### config.mk
export PLATFORM = ihp-sg13g2
export DESIGN_NAME = elevator_button_conditioner_flat
export DESIGN_NICKNAME = d
export VERILOG_FILES = /design/src/rtl/elevator_button_conditioner_pkg.sv /design/src/rtl/elevator_button_conditioner_if.sv /design/src/rtl/elevator_button_conditioner_debounce.sv /design/src/rtl/elevator_button_conditioner.sv /design/src/flat_wrapper.sv
export SDC_FILE = /design/constraint.sdc
export NUM_CORES = 1
export LEC_CHECK = 0
export ABC_AREA = 1
export BUFFER_PORTS_ARGS = -buffer_cell sg13g2_buf_4
export CAP_MARGIN = 0
export CELL_PAD_IN_SITES_DETAIL_PLACEMENT = 0
export CELL_PAD_IN_SITES_GLOBAL_PLACEMENT = 1
export CORE_MARGIN = 22
export CORE_UTILIZATION = 35
export DETAILED_ROUTE_END_ITERATION = 8
export PLACE_DENSITY = 0.64
export SYNTH_ARGS = -nofsm -noshare
export SYNTH_HDL_FRONTEND = slang
export SYNTH_HIERARCHICAL = 1
export SYNTH_SLANG_ARGS = --single-unit
### constraint.sdc
create_clock -name clk -period 2.3 [get_ports clk]
set_input_delay 0.46 -clock clk [delete_from_list [all_inputs] [get_ports clk]]
set_output_delay 0.46 -clock clk [all_outputs]
set_load 0.1 [all_outputs]
### src/rtl/elevator_button_conditioner_pkg.sv
// -----------------------------------------------------------------------------
// elevator_pkg
// Shared constants for the 2-car, 7-floor elevator design, and a small helper
// for sizing counters.
// -----------------------------------------------------------------------------
package elevator_pkg;

  localparam int unsigned NUM_FLOORS = 7;
  localparam int unsigned HALL_BTN_W = 12;
  localparam int unsigned CAR_BTN_W  = 9;
  localparam int unsigned NUM_CARS   = 2;

  // Bits needed to hold 0..n-1. Never returns less than 1, so a
  // divide-by-1 prescaler still gets a legal one-bit counter.
  function automatic int unsigned cnt_width(input int unsigned n);
    return (n > 1) ? $clog2(n) : 1;
  endfunction

endpackage

### src/rtl/elevator_button_conditioner_if.sv
// -----------------------------------------------------------------------------
// elevator_button_conditioner_if
// Groups the raw push-button lines and the conditioned press pulses that
// travel between the button panels, the conditioner and the controller.
//   master : drives raw buttons, observes the press pulses
//   slave  : the conditioner; reads raw buttons, drives the press pulses
// Car panel buttons are numbered [9:1] to match the controller's naming.
// -----------------------------------------------------------------------------
interface elevator_button_conditioner_if;
  import elevator_pkg::*;

  logic [HALL_BTN_W-1:0] rawRealFloorButton;
  logic [CAR_BTN_W:1]    rawInternalButton1;
  logic [CAR_BTN_W:1]    rawInternalButton2;
  logic [HALL_BTN_W-1:0] newRealFloorButton;
  logic [CAR_BTN_W:1]    newInternalButton1;
  logic [CAR_BTN_W:1]    newInternalButton2;

  modport master (
    output rawRealFloorButton, rawInternalButton1, rawInternalButton2,
    input  newRealFloorButton, newInternalButton1, newInternalButton2
  );

  modport slave (
    input  rawRealFloorButton, rawInternalButton1, rawInternalButton2,
    output newRealFloorButton, newInternalButton1, newInternalButton2
  );

endinterface

### src/rtl/elevator_button_conditioner_debounce.sv
// -----------------------------------------------------------------------------
// button_debounce
// One button channel: 2-flop synchroniser, tick-based debounce counter,
// accepted level and a registered one-cycle rising-edge pulse.
//   clk   : system clock
//   reset : asynchronous, active-low
//   tick  : debounce sample strobe from the shared prescaler
//   raw   : raw asynchronous button line, active-high
//   pulse : one-cycle pulse when the accepted level goes 0->1
// -----------------------------------------------------------------------------
module button_debounce #(
  parameter int unsigned DEBOUNCE_TICKS = 16
) (
  input  logic clk,
  input  logic reset,
  input  logic tick,
  input  logic raw,
  output logic pulse
);

  localparam int unsigned CNT_W = $clog2(DEBOUNCE_TICKS) + 1;
  localparam logic [CNT_W-1:0] CNT_LAST = CNT_W'(DEBOUNCE_TICKS - 1);

  logic             s1_q, s2_q;
  logic             stable_q, stable_d;
  logic [CNT_W-1:0] cnt_q, cnt_d;
  logic             p_q, p_d;

  always_comb begin
    cnt_d    = cnt_q;
    stable_d = stable_q;
    if (tick) begin
      // Any agreeing sample throws away the partial count, so bounce
      // shorter than DEBOUNCE_TICKS ticks never moves the accepted level.
      if (s2_q == stable_q) begin
        cnt_d = '0;
      end else if (cnt_q == CNT_LAST) begin
        stable_d = s2_q;
        cnt_d    = '0;
      end else begin
        cnt_d = cnt_q + CNT_W'(1);
      end
    end
    // Press only; releases are silent.
    p_d = stable_d & ~stable_q;
  end

  always_ff @(posedge clk or negedge reset) begin
    if (!reset) begin
      s1_q     <= 1'b0;
      s2_q     <= 1'b0;
      stable_q <= 1'b0;
      cnt_q    <= '0;
      p_q      <= 1'b0;
    end else begin
      s1_q     <= raw;
      s2_q     <= s1_q;
      stable_q <= stable_d;
      cnt_q    <= cnt_d;
      p_q      <= p_d;
    end
  end

  assign pulse = p_q;

endmodule

### src/rtl/elevator_button_conditioner.sv
// -----------------------------------------------------------------------------
// elevator_button_conditioner
// Synchronises and debounces all 30 hall/car push-buttons and emits one-cycle
// press pulses that feed the elevator controller bit-for-bit.
//   clk   : system clock, all state on the rising edge
//   reset : asynchronous, active-low
//   btn   : button bus (slave side) - raw buttons in, press pulses out
//   tick  : debounce sample strobe, one cycle in every TICK_DIV
// -----------------------------------------------------------------------------
module elevator_button_conditioner
  import elevator_pkg::*;
#(
  parameter int unsigned TICK_DIV       = 1000,
  parameter int unsigned DEBOUNCE_TICKS = 16
) (
  input  logic                          clk,
  input  logic                          reset,
  elevator_button_conditioner_if.slave  btn,
  output logic                          tick
);

  localparam int unsigned PCNT_W = cnt_width(TICK_DIV);
  localparam logic [PCNT_W-1:0] PCNT_LAST = PCNT_W'(TICK_DIV - 1);

  logic [PCNT_W-1:0] pcnt_q, pcnt_d;
  logic              tick_q, tick_d;

  // tick is registered as (pcnt == TICK_DIV-1) of the next state so it is
  // held low during reset even with TICK_DIV=1 and has no combinational path.
  always_comb begin
    pcnt_d = (pcnt_q == PCNT_LAST) ? '0 : pcnt_q + PCNT_W'(1);
    tick_d = (pcnt_d == PCNT_LAST);
  end

  always_ff @(posedge clk or negedge reset) begin
    if (!reset) begin
      pcnt_q <= '0;
      tick_q <= 1'b0;
    end else begin
      pcnt_q <= pcnt_d;
      tick_q <= tick_d;
    end
  end

  assign tick = tick_q;

  logic [HALL_BTN_W-1:0] hall_pulse;
  logic [CAR_BTN_W:1]    car1_pulse;
  logic [CAR_BTN_W:1]    car2_pulse;

  generate
    for (genvar gi = 0; gi < HALL_BTN_W; gi++) begin : g_hall
      button_debounce #(.DEBOUNCE_TICKS(DEBOUNCE_TICKS)) u_db (
        .clk   (clk),
        .reset (reset),
        .tick  (tick_q),
        .raw   (btn.rawRealFloorButton[gi]),
        .pulse (hall_pulse[gi])
      );
    end
    for (genvar gi = 1; gi <= CAR_BTN_W; gi++) begin : g_car
      button_debounce #(.DEBOUNCE_TICKS(DEBOUNCE_TICKS)) u_db1 (
        .clk   (clk),
        .reset (reset),
        .tick  (tick_q),
        .raw   (btn.rawInternalButton1[gi]),
        .pulse (car1_pulse[gi])
      );
      button_debounce #(.DEBOUNCE_TICKS(DEBOUNCE_TICKS)) u_db2 (
        .clk   (clk),
        .reset (reset),
        .tick  (tick_q),
        .raw   (btn.rawInternalButton2[gi]),
        .pulse (car2_pulse[gi])
      );
    end
  endgenerate

  assign btn.newRealFloorButton = hall_pulse;
  assign btn.newInternalButton1 = car1_pulse;
  assign btn.newInternalButton2 = car2_pulse;

endmodule

### src/flat_wrapper.sv
// flat-port wrapper written by rule: the top's interface ports become plain ports
module elevator_button_conditioner_flat import elevator_pkg::*;
#(
  parameter int unsigned TICK_DIV       = 1000,
  parameter int unsigned DEBOUNCE_TICKS = 16
)
  (clk, reset, tick, btn_rawRealFloorButton, btn_rawInternalButton1, btn_rawInternalButton2, btn_newRealFloorButton, btn_newInternalButton1, btn_newInternalButton2);
  elevator_button_conditioner_if btn_i ();
  input  logic clk;
  input  logic reset;
  output logic tick;
  input wire logic [$bits(btn_i.rawRealFloorButton)-1:0] btn_rawRealFloorButton;
  input wire logic [$bits(btn_i.rawInternalButton1)-1:0] btn_rawInternalButton1;
  input wire logic [$bits(btn_i.rawInternalButton2)-1:0] btn_rawInternalButton2;
  output wire logic [$bits(btn_i.newRealFloorButton)-1:0] btn_newRealFloorButton;
  output wire logic [$bits(btn_i.newInternalButton1)-1:0] btn_newInternalButton1;
  output wire logic [$bits(btn_i.newInternalButton2)-1:0] btn_newInternalButton2;
  assign btn_i.rawRealFloorButton = btn_rawRealFloorButton;
  assign btn_i.rawInternalButton1 = btn_rawInternalButton1;
  assign btn_i.rawInternalButton2 = btn_rawInternalButton2;
  assign btn_newRealFloorButton = btn_i.newRealFloorButton;
  assign btn_newInternalButton1 = btn_i.newInternalButton1;
  assign btn_newInternalButton2 = btn_i.newInternalButton2;
  elevator_button_conditioner #(.TICK_DIV(TICK_DIV), .DEBOUNCE_TICKS(DEBOUNCE_TICKS)) u_core (.clk(clk), .reset(reset), .btn(btn_i), .tick(tick));
endmodule
### After elaboration in Yosys (flattened, before gate mapping)

Index checks and enable logic that the tools add are counted.
W data, S select, Z words.

| storage, ports and cells | value |
|---|---|
| word-level logic and storage cells | 456 |
| input bits | 32 |
| output and inout bits | 31 |
| bits in registers | 281 |

| operators by class | value |
|---|---|
| bitwise logic cells | 60 |
| muxes and demuxes | 151 |
| add/sub/neg operators | 31 |
| equality and inequality tests | 62 |

Operator list:

| cell | count |
|---|---|
| $mux W5 | 60 |
| $add A5 B1 Y5 const B | 30 |
| $eq A5 B4 Y1 const B | 30 |
| $mux W1 | 90 |
| $and A1 B1 Y1 | 30 |
| $eq A1 B1 Y1 | 30 |
| $not A1 Y1 | 30 |
| $eq A10 B10 Y1 const B | 2 |
| $add A10 B1 Y10 const B | 1 |
| $mux W10 | 1 |

### Longest topological paths before layout

Gate-level depths: netlist (run 1).

| logic depth | value |
|---|---|
| word-level depth | 5 |
| depth in mapped cells | 9 |
| gate-level depth less buffers | 9 |

### By module

The synthesis (run 1) kept the hierarchy.

By module, submodules not included:

| module | area an instance (um^2) | cells an instance | sequential area each (um^2) | instances |
|---|---|---|---|---|
| button_debounce | 664.1 | 37 | 440.9 | 30 |
| elevator_button_conditioner | 978.0 | 63 | 538.9 | 1 |

### Least setup slack after synthesis (run 1)

OpenSTA, ideal clock, no wires.

| timing path | value |
|---|---|
| kind | register to register |
| from | register u_core.tick_q, in the netlist u_core/tick |
| to | register u_core.g_car[1].u_db1.p_q |
| arrival time | 2.105 ns |
| slack | 0.072 ns |
| cell stages (with the launch flop) | 5 |
| path buffers | 0 |
| cells stage by stage | dfrbpq_1 nand3_1 nor2_2 nand3_1 nor2_1 |

| on the way | value |
|---|---|
| word-level cells in the longest chain between the ends | 2 |

Ends and longest elaborated chain:

| element | line | source |
|---|---|---|
| start: declaration | elevator_button_conditioner.sv:26 | `logic tick_q, tick_d;` |
| start signal: assignment | elevator_button_conditioner.sv:41 | `tick_q <= tick_d;` |
| $mux W1 | elevator_button_conditioner_debounce.sv:32 | `if (tick) begin` |
| $and A1 B1 Y1 | elevator_button_conditioner_debounce.sv:45 | `p_d = stable_d & ~stable_q;` |
| named net u_core.g_car[1].u_db1.p_d | elevator_button_conditioner_debounce.sv:27 | `logic p_q, p_d;` |
| end signal: assignment | elevator_button_conditioner_debounce.sv:60 | `p_q <= p_d;` |
| end: declaration | elevator_button_conditioner_debounce.sv:27 |  |

The timed path passes the listed nets, and every way through them passes these cells.
A chain may end at the register's enable or synchronous reset.

### Worst setup path in the final report (run 1)

| timing path | value |
|---|---|
| from | register u_core.tick_q, in the netlist u_core/tick |
| to | output tick |

RTL lines:

| element | line | source |
|---|---|---|
| end: declaration | flat_wrapper.sv:11 | `output logic tick;` |

No word-level cell between the ends.

==> metrics.md, run 1 <==
| Metric | Value |
|---|---|
| Final setup vio count | `0` |
| Hold crit path type | `reg2reg` |
| Vias in the first global route | `7971` |
| Nets@finish | `1386` |
| Tmin final | `between 1 and 1.5 ns` |
| IO Pins | `63` |
| Initial drt markers | `roughly 180` |
| Initial core utilization | `0.354` |
| Maximum vdd drop | `around 14 mV` |
| Setup WS post-layout | `between 0.8 and 0.9 ns` |
| Reg2reg path depth | `7` |
| Area Growth Syn to Fin | `16.9%` |
| Largest net degree at the start of global routing | `9` |
| Critical Path RT | `approximately 1.8 ns` |
| Crit. End Element | `output port` |
| CTS sink count | `~280` |
| Arrival @ worst endpoint | `slightly below 1 ns` |
| Diodes inserted | `0` |
| Via density | `around 5.5` |
| PortBufs | `62` |
| Clk root buf | `buf_8` |
| DIE WIDTH | `roughly 290 um` |
| Clock buffer depth | `3` |
| First-pass detailed-route iteration total | `4` |
| Synth Net Count | `around 1.2k` |
| Final antenna-violating net count | `0` |
| Synth Register Bits | `281` |
| Worst Skew | `roughly 0.008 ns` |
| Initial antenna violation count | `0` |
| Die Y | `a little under 300 um` |
| Synth Area per Inst | `between 15 and 20 um2` |
| CTS buffer count | `between 40 and 50` |
| # H-tree levels | `3` |
| Synth unique cells | `16` |
| Final period util | `0.629` |
| Mapped Cells | `roughly 1.2k` |
| Pins over their slew limit | `0` |
| Placed cell area | `between 20000 and 25000 um2` |
| Layout cell share with drive strength beyond 1 | `0.111` |
| Most frequent cells in the layout | `nand2_1, dfrbpq_1, inv_1, nor2_1, a21oi_1` |
| Power Dens Cells | `between 400 and 500 nW/um2` |
| Number of vias in the routed layout | `between 7k and 8k` |
| Clk Latency, worst-skew pair | `0.30 ns` |
| Hold-fix buffer count after cts | `0` |
| Crit path launch type | `register` |
| Post-CTS Resized | `0` |
| Worst slew pin tran | `0.237 ns` |
| Synth Warn # | `34` |
| First-pass GRT wire length | `approximately 46000 um` |
| Tap cells | `0` |
| Leakage | `approximately 2300 nW` |
| Status | `completed` |
| Slew HR | `0.905` |
| Aggregate global routing overflow | `0` |
| HP Start | `u_core/g_car[1].u_db2/s1_q` |
| Placer Congestion | `0.492` |
| Fin area | `roughly 24000 um2` |
| Reg-to-Reg Start | `u_core/tick` |
| Max FO, Critical Path | `7` |
| # Max-Cap Violations | `0` |
| CTS tree | `done` |
| CORE AREA | `59000 um2` |
| R2r setup slk | `0.96 ns` |
| Cell Rows | `64` |
| Detailed Place HPWL | `between 20000 and 25000 um` |
| Total Wirelength | `around 27000 um` |
| Worst hold slack | `between 0.15 and 0.2 ns` |
| TNS Setup | `0 ns` |
| Place WS | `0.921 ns` |
| Mapped cell area | `~21000 um2` |
| RSZ-0062 raised after global routing | `false` |
| Critical path class | `reg2out` |
| Fmax | `about 690 MHz` |
| Most common cell after layout, fill and taps aside | `nand2_1` |
| Hold Crit Depth | `0` |
| Fin. Hold Viols | `0` |
| CTS clock-pin slew for the worst setup and hold paths | `0.02 ns` |
| GRT Total Usage | `0.0442` |
| Die area | `83200 um2` |
| Avg WL per Cell | `20.2 um` |
| DRC errors left | `0` |
| Crit Reg-Reg Endpoint | `u_core/g_car[5].u_db1/pulse` |
| Max-fanout violation count | `0` |
| Seq/Total Area, Yosys | `0.659` |
| Worst min-delay path endpoint | `u_core/g_car[1].u_db2/s2_q` |
| Postcts setup bufs | `0` |
## report_power, final
group	total [mW]	switching, mW	internal, mW
registers	6.64	0.0140	6.63
logic	0.147	0.0934	0.0538
clock network	4.27	1.40	2.87
total	11.1	1.51	9.55
## synthesized netlist by cell type (all sizes together)
master / count / share of area
xnor2: 31 / 0.022
xor2: 1 / 0.00069
nand3: 68 / 0.030
nand4: 2 / 0.0010
dfrbpq: 281 / 0.66
nand2: 286 / 0.099
and3: 30 / 0.018
nor2: 157 / 0.060
nor2b: 32 / 0.014
inv: 159 / 0.041
nor3: 3 / 0.0020
nand2b: 1 / 0.00069
a21oi: 122 / 0.053
## worst max-delay path: stages, from the launching register on
cell and delay (ns):
dfrbpq_1 0.26, buf_1 0.20, buf_4 0.22
## cell type report
| type | count | area (um2) |
|---|---|---|
| Clock buffer | 50 | 2070 |
| Clock inverter | 1 | 5.44 |
| Fill cell | 3550 | 34600 |
| Inverter | 159 | 865 |
| Multi-Input combinational cell | 733 | 6270 |
| Sequential cell | 281 | 13800 |
| Timing Repair Buffer | 134 | 1460 |
## sequential cells by signal, indices dropped and copies added, names as in the netlist, 9 cells and up
signal                       cells
u_core/g_hall.u_db/s2_q         12
u_core/g_car.u_db1/s2_q          9
u_core/g_car.u_db2/stable_q      9
u_core/g_car.u_db2/cnt_q        45
u_core/g_car.u_db2/s1_q          9
u_core/g_car.u_db1/s1_q          9
u_core/g_car.u_db1/stable_q      9
u_core/g_hall.u_db/cnt_q        60
u_core/g_hall.u_db/stable_q     12
u_core/g_hall.u_db/s1_q         12
u_core/g_hall.u_db/pulse        12
u_core/g_car.u_db1/cnt_q        45
u_core/g_car.u_db2/pulse         9
u_core/pcnt_q                   10
u_core/g_car.u_db1/pulse         9
u_core/g_car.u_db2/s2_q          9
## cells by family (layout without fill, tap and decap cells)
logic type             after synthesis  count (layout)  synth area share
AO/OA/AOI/OAI                      122             122            0.0530
buffers and inverters              159             344            0.0414
XOR/XNOR                            32              32            0.0222
flip-flops                         281             281             0.659
AND/OR/NAND/NOR                    579             579             0.225
## worst max path at each step
stage                           start                             end  slack (ns)  cells after the start
after CTS                 u_core/tick                            tick        0.77                      2
final                     u_core/tick                            tick        0.85                      2
after global placement          reset  u_core/g_car[3].u_db2/cnt_q[1]        0.93                      4
after floorplan           u_core/tick     u_core/g_car[1].u_db1/pulse        0.07                      4
after global routing      u_core/tick                            tick        0.72                      2
after detailed placement        reset  u_core/g_car[2].u_db1/cnt_q[3]        0.92                      4
## per-layer routing
layer | routed length, um | global-route usage | share of wire | up-vias
Metal1 | - | - | - | 4282
Metal2 | 14700 | 0.103 | 0.53 | 3139
Metal3 | 12700 | 0.0762 | 0.46 | 27
Metal4 | 121 | 0 | 0.0044 | 0
Metal5 | 0 | 0 | 0 | -
## metrics by stage
stage | total power, mW | instances | util
2_1_floorplan | 6.72 | 1173 | -
3_3_place_gp | 6.84 | 1307 | 0.379
3_5_place_dp | 6.84 | 1307 | 0.379
4_1_cts | 11.2 | 1358 | 0.414
5_1_grt | 11.3 | 1358 | 0.414
6_report | 11.1 | 1358 | 0.414
No activity file was read; power rests on OpenSTA's default activity.
==> inputs of run 2 (changes only) <==
Clock period 2.3 ns to 1.35 ns, I/O delays scaled along.
==> metrics.md, run 2 (synthesized netlist as in run 1, its figures left out) <==
| Metric | Value |
|---|---|
| Initial antenna violation count | `0 (unchanged)` |
| CTS buffer count | `45 (unchanged)` |
| Reg with most FFs | `u_core/g_hall.u_db/cnt_q` |
| Most common cell after layout, fill and taps aside | `nand2_1` |
| Number of vias in the routed layout | `7531 (+1.1%)` |
| Max-fanout violation count | `0 (unchanged)` |
| Final period util | `0.863` |
| Crit path max-delay family | `buffers and inverters` |
| Diodes inserted | `0 (unchanged)` |
| # Max-Cap Violations | `0 (unchanged)` |
| Pwr Total | `18.9 mW (+71%)` |
| Avg WL per Cell | `20.4 um (+0.81%)` |
| Cell Chain, Critical Path | `buf_2 -> buf_2 -> buf_8` |
| Largest registers | `u_core/g_hall.u_db/cnt_q x60, u_core/g_car.u_db1/cnt_q x45, u_core/g_car.u_db2/cnt_q x45` |
| Placer Congestion | `0.494 (+0.33%)` |
| Sw Ratio | `0.138 (+0.00150)` |
| CP bufs+invs | `3 (+1)` |
| Crit path launch type | `register` |
| Area Growth Syn to Fin | `18.3%` |
| Routed Metal3 length | `12700 um (-0.25%)` |
| Leakage | `2300 nW (-0.17%)` |
| TNS Setup | `0 ns (unchanged)` |
| CORE AREA | `59000 um2 (unchanged)` |
| Tmin final | `1.17 ns` |
| Initial drt markers | `146 (-18%)` |
| First-pass detailed-route iteration total | `4 (unchanged)` |
| Vias in the first global route | `8028 (+0.72%)` |
| Final antenna-violating net count | `0 (unchanged)` |
| Clk Latency, worst-skew pair | `0.31 ns (about the same)` |
| Final core utilization | `0.419 (+0.00489)` |
| Metal2 Wirelength | `15100 um (+2.7%)` |
| DIE WIDTH | `288 um (unchanged)` |
| Pins over their slew limit | `0 (unchanged)` |
| Power Dens Cells | `764 nW/um2 (+69%)` |
| CTS clock-pin slew for the worst setup and hold paths | `0.03 ns (about the same)` |
| IO Pins | `63 (unchanged)` |
| Delay of the slowest critical-path stage | `0.20 ns (-0.06 ns)` |
| Final setup vio count | `0 (unchanged)` |
| NetSw | `2.61 mW (+73%)` |
| Die Y | `288 um (unchanged)` |
| Tap cells | `0 (unchanged)` |
| PortBufs | `62 (unchanged)` |
| CP most frequent cell | `buf_2` |
| Slew HR | `0.906 (about the same)` |
| Layout cell share with drive strength beyond 1 | `0.133 (+0.0217)` |
| Clock power share | `0.387 (about the same)` |
| # H-tree levels | `3 (unchanged)` |
| Initial core utilization | `0.354 (unchanged)` |
| First-pass GRT wire length | `46500 um (+1.6%)` |
| Hold crit path type | `in2reg` |
| Critical path class | `reg2out` |
| CTS tree | `done` |
| Routed wl Metal4 | `231 um (+91%)` |
| DRC errors left | `0 (unchanged)` |
| CTS sink count | `281 (unchanged)` |
| Clk root buf | `buf_8` |
| Aggregate global routing overflow | `0 (unchanged)` |
| GRT Total Usage | `0.0451 (+0.000907)` |
| CP max-delay cell | `dfrbpq_2` |
| Nets@finish | `1398 (+0.87%)` |
| Int Power | `16.3 mW (+71%)` |
| Maximum vdd drop | `12.0 mV (-14%)` |
| Largest register FFs | `60 (unchanged)` |
| Clock buffer depth | `3 (unchanged)` |
| Status | `completed` |
| Largest net degree at the start of global routing | `9 (unchanged)` |
| Detailed Place HPWL | `20500 um (-0.11%)` |
| Fin area | `24700 um2 (+1.2%)` |
| Critical Path RT | `1.08 ns (-0.76 ns)` |
| Total Wirelength | `28000 um (+1.7%)` |
| Placed cell area | `22600 um2 (+0.89%)` |
| FF/Latch Area | `13800 um2 (about the same)` |
| Worst slew pin tran | `0.236 ns (-0.00167 ns)` |
| RSZ-0062 raised after global routing | `false` |
| Worst hold slack | `0.0500 ns (-0.140 ns)` |
| Via density | `5.50 (+0.23%)` |
| Fmax | `approximately 860 MHz` |
| Cell Rows | `64 (unchanged)` |
| Worst Skew | `0.00602 ns (-0.00196 ns)` |
| Fin. Hold Viols | `0 (unchanged)` |
| Sequential power share | `0.598 (-0.002)` |
| Max FO, Critical Path | `8 (+1)` |
| Most frequent cells in the layout | `nand2_1, dfrbpq_1, inv_1, nor2_1, a21oi_1` |
| # fillers | `3514 (-1.0%)` |
| Crit. End Element | `output port` |
| Footprint of the multi-input gates | `6270 um2 (unchanged)` |
| Die area | `83200 um2 (unchanged)` |
| Combinational power share | `0.015 (+0.002)` |
| Arrival @ worst endpoint | `0.90 ns (-0.09 ns)` |
==> run 2: cell count changes in the layout (fill, tap and decap cells not counted) <==
cell / change
buf_1: -21
buf_2: +20
buf_8: +7
buf_4: +3
dlygate4sd3_1: +3
dfrbpq_1: -1
dfrbpq_2: +1
==> run 2: what timing repair did <==
action                     CTS  global route
setup buffers                0             2
setup endpoints to repair    1             1
resized for setup            1             0
hold buffers                 0             3
hold endpoints to repair     0             3
==> run 2: cell type report <==
type                    instances  share of cell area
clock buffers                  50              0.0838
clock inverters                 1            0.000220
repair buffers                146              0.0706
flip-flops and latches        281               0.557
inverters                     159              0.0350
multi-input cells             733               0.254
==> run 2: worst paths after layout <==
kind	startpoint	slack, ns	cells after the start	end
min in group asynchronous	reset	0.20	1	u_core/g_hall[10].u_db/cnt_q[0]
max in group asynchronous	reset	0.68	3	u_core/g_car[1].u_db1/cnt_q[0]
worst min-delay path	btn_rawRealFloorButton[7]	0.05	1	u_core/g_hall[7].u_db/s1_q
worst max-delay path	u_core/tick	0.18	3	tick
worst max register to register	u_core/tick	0.20	7	u_core/g_hall[3].u_db/pulse
worst min register to register	u_core/g_hall[3].u_db/s1_q	0.19	0	u_core/g_hall[3].u_db/s2_q
==> run 2: routing by layer <==
| layer | part of all wire | up-vias | track usage |
|---|---|---|---|
| Metal5 | 0 | - | 0 |
| Metal2 | 0.54 | 3186 | 0.106 |
| Metal1 | - | 4310 | - |
| Metal4 | 0.0083 | 0 | 0.000978 |
| Metal3 | 0.45 | 35 | 0.0767 |
==> run 2: stage by stage <==
step	cells	setup WS, ns
2_1_floorplan	1173	-0.135
3_3_place_gp	1314	0.228
3_5_place_dp	1314	0.184
4_1_cts	1365	0.0320
5_1_grt	1370	0.0608
6_report	1370	0.184
==> run 2: worst reg2reg max path, stage by stage, from the launching register on <==
cell and delay, ns:
dfrbpq_2 0.20, buf_8 0.09, buf_1 0.16, buf_1 0.14, nand3_1 0.16, nor2_2 0.10, nand3_1 0.12, nor2_1 0.07
==> run 2: power by group through the flow <==
| stage | sequential, mW | clock, mW | combinational [mW] |
|---|---|---|---|
| after global placement | 11.4 | 0 | 0.281 |
| final | 11.3 | 7.31 | 0.276 |
| after CTS | 11.3 | 7.47 | 0.282 |
| after floorplan | 11.4 | 0 | 0.0515 |
| after global routing | 11.3 | 7.78 | 0.311 |
| after detailed placement | 11.4 | 0 | 0.281 |
==> inputs of run 3 (changes only) <==
Settings changed: ABC_AREA 1 to not set, PLACE_DENSITY 0.64 to 0.63.
==> metrics.md, run 3 <==
| Metric | Value |
|---|---|
| DIE WIDTH | `293 um (+1.7%)` |
| Leakage | `2390 nW (+4.1%)` |
| CTS tree | `done` |
| Total Wirelength | `29800 um (+6.6%)` |
| Diodes inserted | `0 (unchanged)` |
| Placer Congestion | `0.487 (-1.4%)` |
| IO Pins | `63 (unchanged)` |
| Reg2reg path depth | `6 (-1)` |
| Final setup vio count | `0 (unchanged)` |
| Status | `completed` |
| CP max-delay cell | `dfrbpq_2` |
| Ys flop type | `dfrbpq_1` |
| Final period util | `0.873 (+0.00968)` |
| Fin. Hold Viols | `0 (unchanged)` |
| Crit path launch type | `register` |
| Area Growth Syn to Fin | `18.4% (about the same)` |
| Initial core utilization | `0.355 (+0.00115)` |
| Metal2 Wirelength | `16100 um (+7.1%)` |
| Footprint of the multi-input gates | `7460 um2 (+19%)` |
| Count leader, synth | `dfrbpq_1` |
| CTS buffer count | `45 (unchanged)` |
| Cell Rows | `65 (+1.6%)` |
| Crit. End Element | `output port` |
| Worst slew pin tran | `0.309 ns (+0.0734 ns)` |
| Clk root buf | `buf_8` |
| Maximum vdd drop | `10.5 mV (-13%)` |
| # H-tree levels | `3 (unchanged)` |
| Worst Skew | `0.00495 ns (-0.00108 ns)` |
| Clock buffer depth | `3 (unchanged)` |
| Seq/Total Area, Yosys | `0.633 (-0.0259)` |
| Vias in the first global route | `8192 (+2.0%)` |
| Largest registers | `u_core/g_hall.u_db/cnt_q x60, u_core/g_car.u_db1/cnt_q x45, u_core/g_car.u_db2/cnt_q x45` |
| Mapped cell area | `21800 um2 (+4.1%)` |
| Clk Latency, worst-skew pair | `0.30 ns (about the same)` |
| # Max-Cap Violations | `0 (unchanged)` |
| Avg WL per Cell | `23.5 um (+15%)` |
| Final antenna-violating net count | `0 (unchanged)` |
| CP most frequent cell | `buf_8` |
| Nets@finish | `1296 (-7.3%)` |
| Most frequent cells in the layout | `dfrbpq_1, nand2b_1, o21ai_1, inv_1, mux2_1` |
| Worst hold slack | `0.0538 ns (+0.00373 ns)` |
| Pins over their slew limit | `0 (unchanged)` |
| Die area | `86000 um2 (+3.5%)` |
| Layout cell share with drive strength beyond 1 | `0.124 (-0.00903)` |
| Mapped Cells | `1048 (-11%)` |
| Delay of the slowest critical-path stage | `0.20 ns (about the same)` |
| Critical Path RT | `1.08 ns (about the same)` |
| Synth Warn # | `34 (unchanged)` |
| Largest area contributor in the netlist | `dfrbpq_1` |
| Fmax | `848 MHz (-1.1%)` |
| RSZ-0062 raised after global routing | `false` |
| Reg with most FFs | `u_core/g_hall.u_db/cnt_q` |
| Detailed Place HPWL | `20700 um (+1.1%)` |
| Synth cell count leaders | `dfrbpq_1, nand2b_1, o21ai_1` |
| Synth Net Count | `1080 (-10%)` |
| Synth unique cells | `25 (+9)` |
| CTS clock-pin slew for the worst setup and hold paths | `0.03 ns (about the same)` |
| Tap cells | `0 (unchanged)` |
| Hold-fix buffer count after cts | `0 (unchanged)` |
| PortBufs | `62 (unchanged)` |
| Max FO, Critical Path | `8 (unchanged)` |
| First-pass detailed-route iteration total | `4 (unchanged)` |
| CTS sink count | `281 (unchanged)` |
| Most common cell after layout, fill and taps aside | `dfrbpq_1` |
| CORE AREA | `61200 um2 (+3.8%)` |
| Top cells by area, synth | `dfrbpq_1, mux2_1, nand2b_1` |
| Largest net degree at the start of global routing | `9 (unchanged)` |
| Synth Register Bits | `281 (unchanged)` |
| Critical path class | `reg2out` |
| Synth Area per Inst | `20.8 um2 (+17%)` |
| Initial drt markers | `244 (+67%)` |
| First-pass GRT wire length | `49400 um (+6.2%)` |
| Pwr Total | `18.9 mW (+0.16%)` |
| FF/Latch Area | `13800 um2 (unchanged)` |
| Die Y | `293 um (+1.7%)` |
| Arrival @ worst endpoint | `0.91 ns (about the same)` |
| Aggregate global routing overflow | `0 (unchanged)` |
| Initial antenna violation count | `0 (unchanged)` |
| Cell Chain, Critical Path | `buf_8 -> buf_8 -> buf_2 -> buf_8` |
| Number of vias in the routed layout | `7831 (+4.0%)` |
| Power Dens Cells | `735 nW/um2 (-3.8%)` |
| Tmin final | `1.18 ns (+0.0131 ns)` |
| R2r setup slk | `0.18 ns (-0.02 ns)` |
| Place WS | `0.181 ns (-0.00310 ns)` |
| Routed wl Metal4 | `61 um (-74%)` |
| Largest register FFs | `60 (unchanged)` |
| DRC errors left | `0 (unchanged)` |
| Slew HR | `0.877 (-0.0293)` |
| Hold crit path type | `in2reg` |
| Via density | `6.18 (+12%)` |
| Setup WS post-layout | `0.171 ns (-0.0131 ns)` |
| Hold Crit Depth | `1 (unchanged)` |
| # fillers | `3550 (+1.0%)` |
| Max-fanout violation count | `0 (unchanged)` |
| Routed Metal3 length | `13600 um (+7.4%)` |
| Yosys top cell area share | `0.633 (-0.0259)` |
| GRT Total Usage | `0.0463 (+0.00119)` |
run 3: changes by cell type after synthesis, moves of 60 or more:
cell / change
a21oi_1: -91
inv_1: -65
mux2_1: +91
nand2_1: -219
nand2b_1: +121
nor2_1: -124
nor3_1: +60
o21ai_1: +96
run 3: timing repair:
action,CTS,global route
setup buffers,0,2
setup endpoints to repair,1,1
resized for setup,2,0
pin swaps,0,0
run 3: metrics by stage:
stage / utilization / instance area (um2) / TNS, ns / instances
final: 0.421 / 25800 / 0 / 1268
after global placement: 0.386 / 23600 / 0 / 1215
after floorplan: - / 21800 / -141.85 / 1048
after detailed placement: 0.386 / 23600 / 0 / 1215
after global routing: 0.421 / 25800 / 0 / 1268
after CTS: 0.420 / 25700 / 0 / 1266
run 3: metal layers:
layer   vias up  part of all wire  global-route usage
Metal1     4322                 -                   -
Metal2     3492              0.54               0.111
Metal3       17              0.46              0.0778
Metal4        0            0.0020                   0
Metal5        -                 0                   0
run 3: critical path: cells and delay by family, from the launching register on:
family	cells	cell delay, ns
buffers and inverters	4	0.40
flip-flops	1	0.20
run 3: cell families after synthesis:
kind of cell              share of synthesized area
AOI/OAI and AO/OA                            0.0917
xor gates and xnor gates                     0.0220
buffers and inverters                        0.0244
DFF                                           0.633
muxes                                        0.0759
and+or+nand+nor                               0.153
run 3: layout make-up:
class                           count  share of cell area
Clock buffer                       50              0.0805
Multi-Input combinational cell    671               0.290
Sequential cell                   281               0.535
Clock inverter                      1            0.000211
Inverter                           94              0.0199
Timing Repair Buffer              171              0.0750
run 3: worst paths after layout:
check,startpoint,to
setup / recovery,u_core/tick,tick
hold / removal,btn_rawInternalButton2[7],u_core/g_car[8].u_db2/s1_q
setup reg to reg,u_core/tick,u_core/g_car[6].u_db2/stable_q
hold reg to reg,u_core/g_hall[0].u_db/s1_q,u_core/g_hall[0].u_db/s2_q
max in group asynchronous,reset,u_core/g_car[3].u_db1/pulse
min in group asynchronous,reset,u_core/g_car[1].u_db1/cnt_q[4]
run 3: report_power, final:
| part | switching, mW | total [mW] | internal [mW] |
|---|---|---|---|
| clock | 2.44 | 7.33 | 4.88 |
| sequential | 0.0303 | 11.3 | 11.3 |
| combinational | 0.180 | 0.285 | 0.105 |
| total | 2.65 | 18.9 | 16.3 |
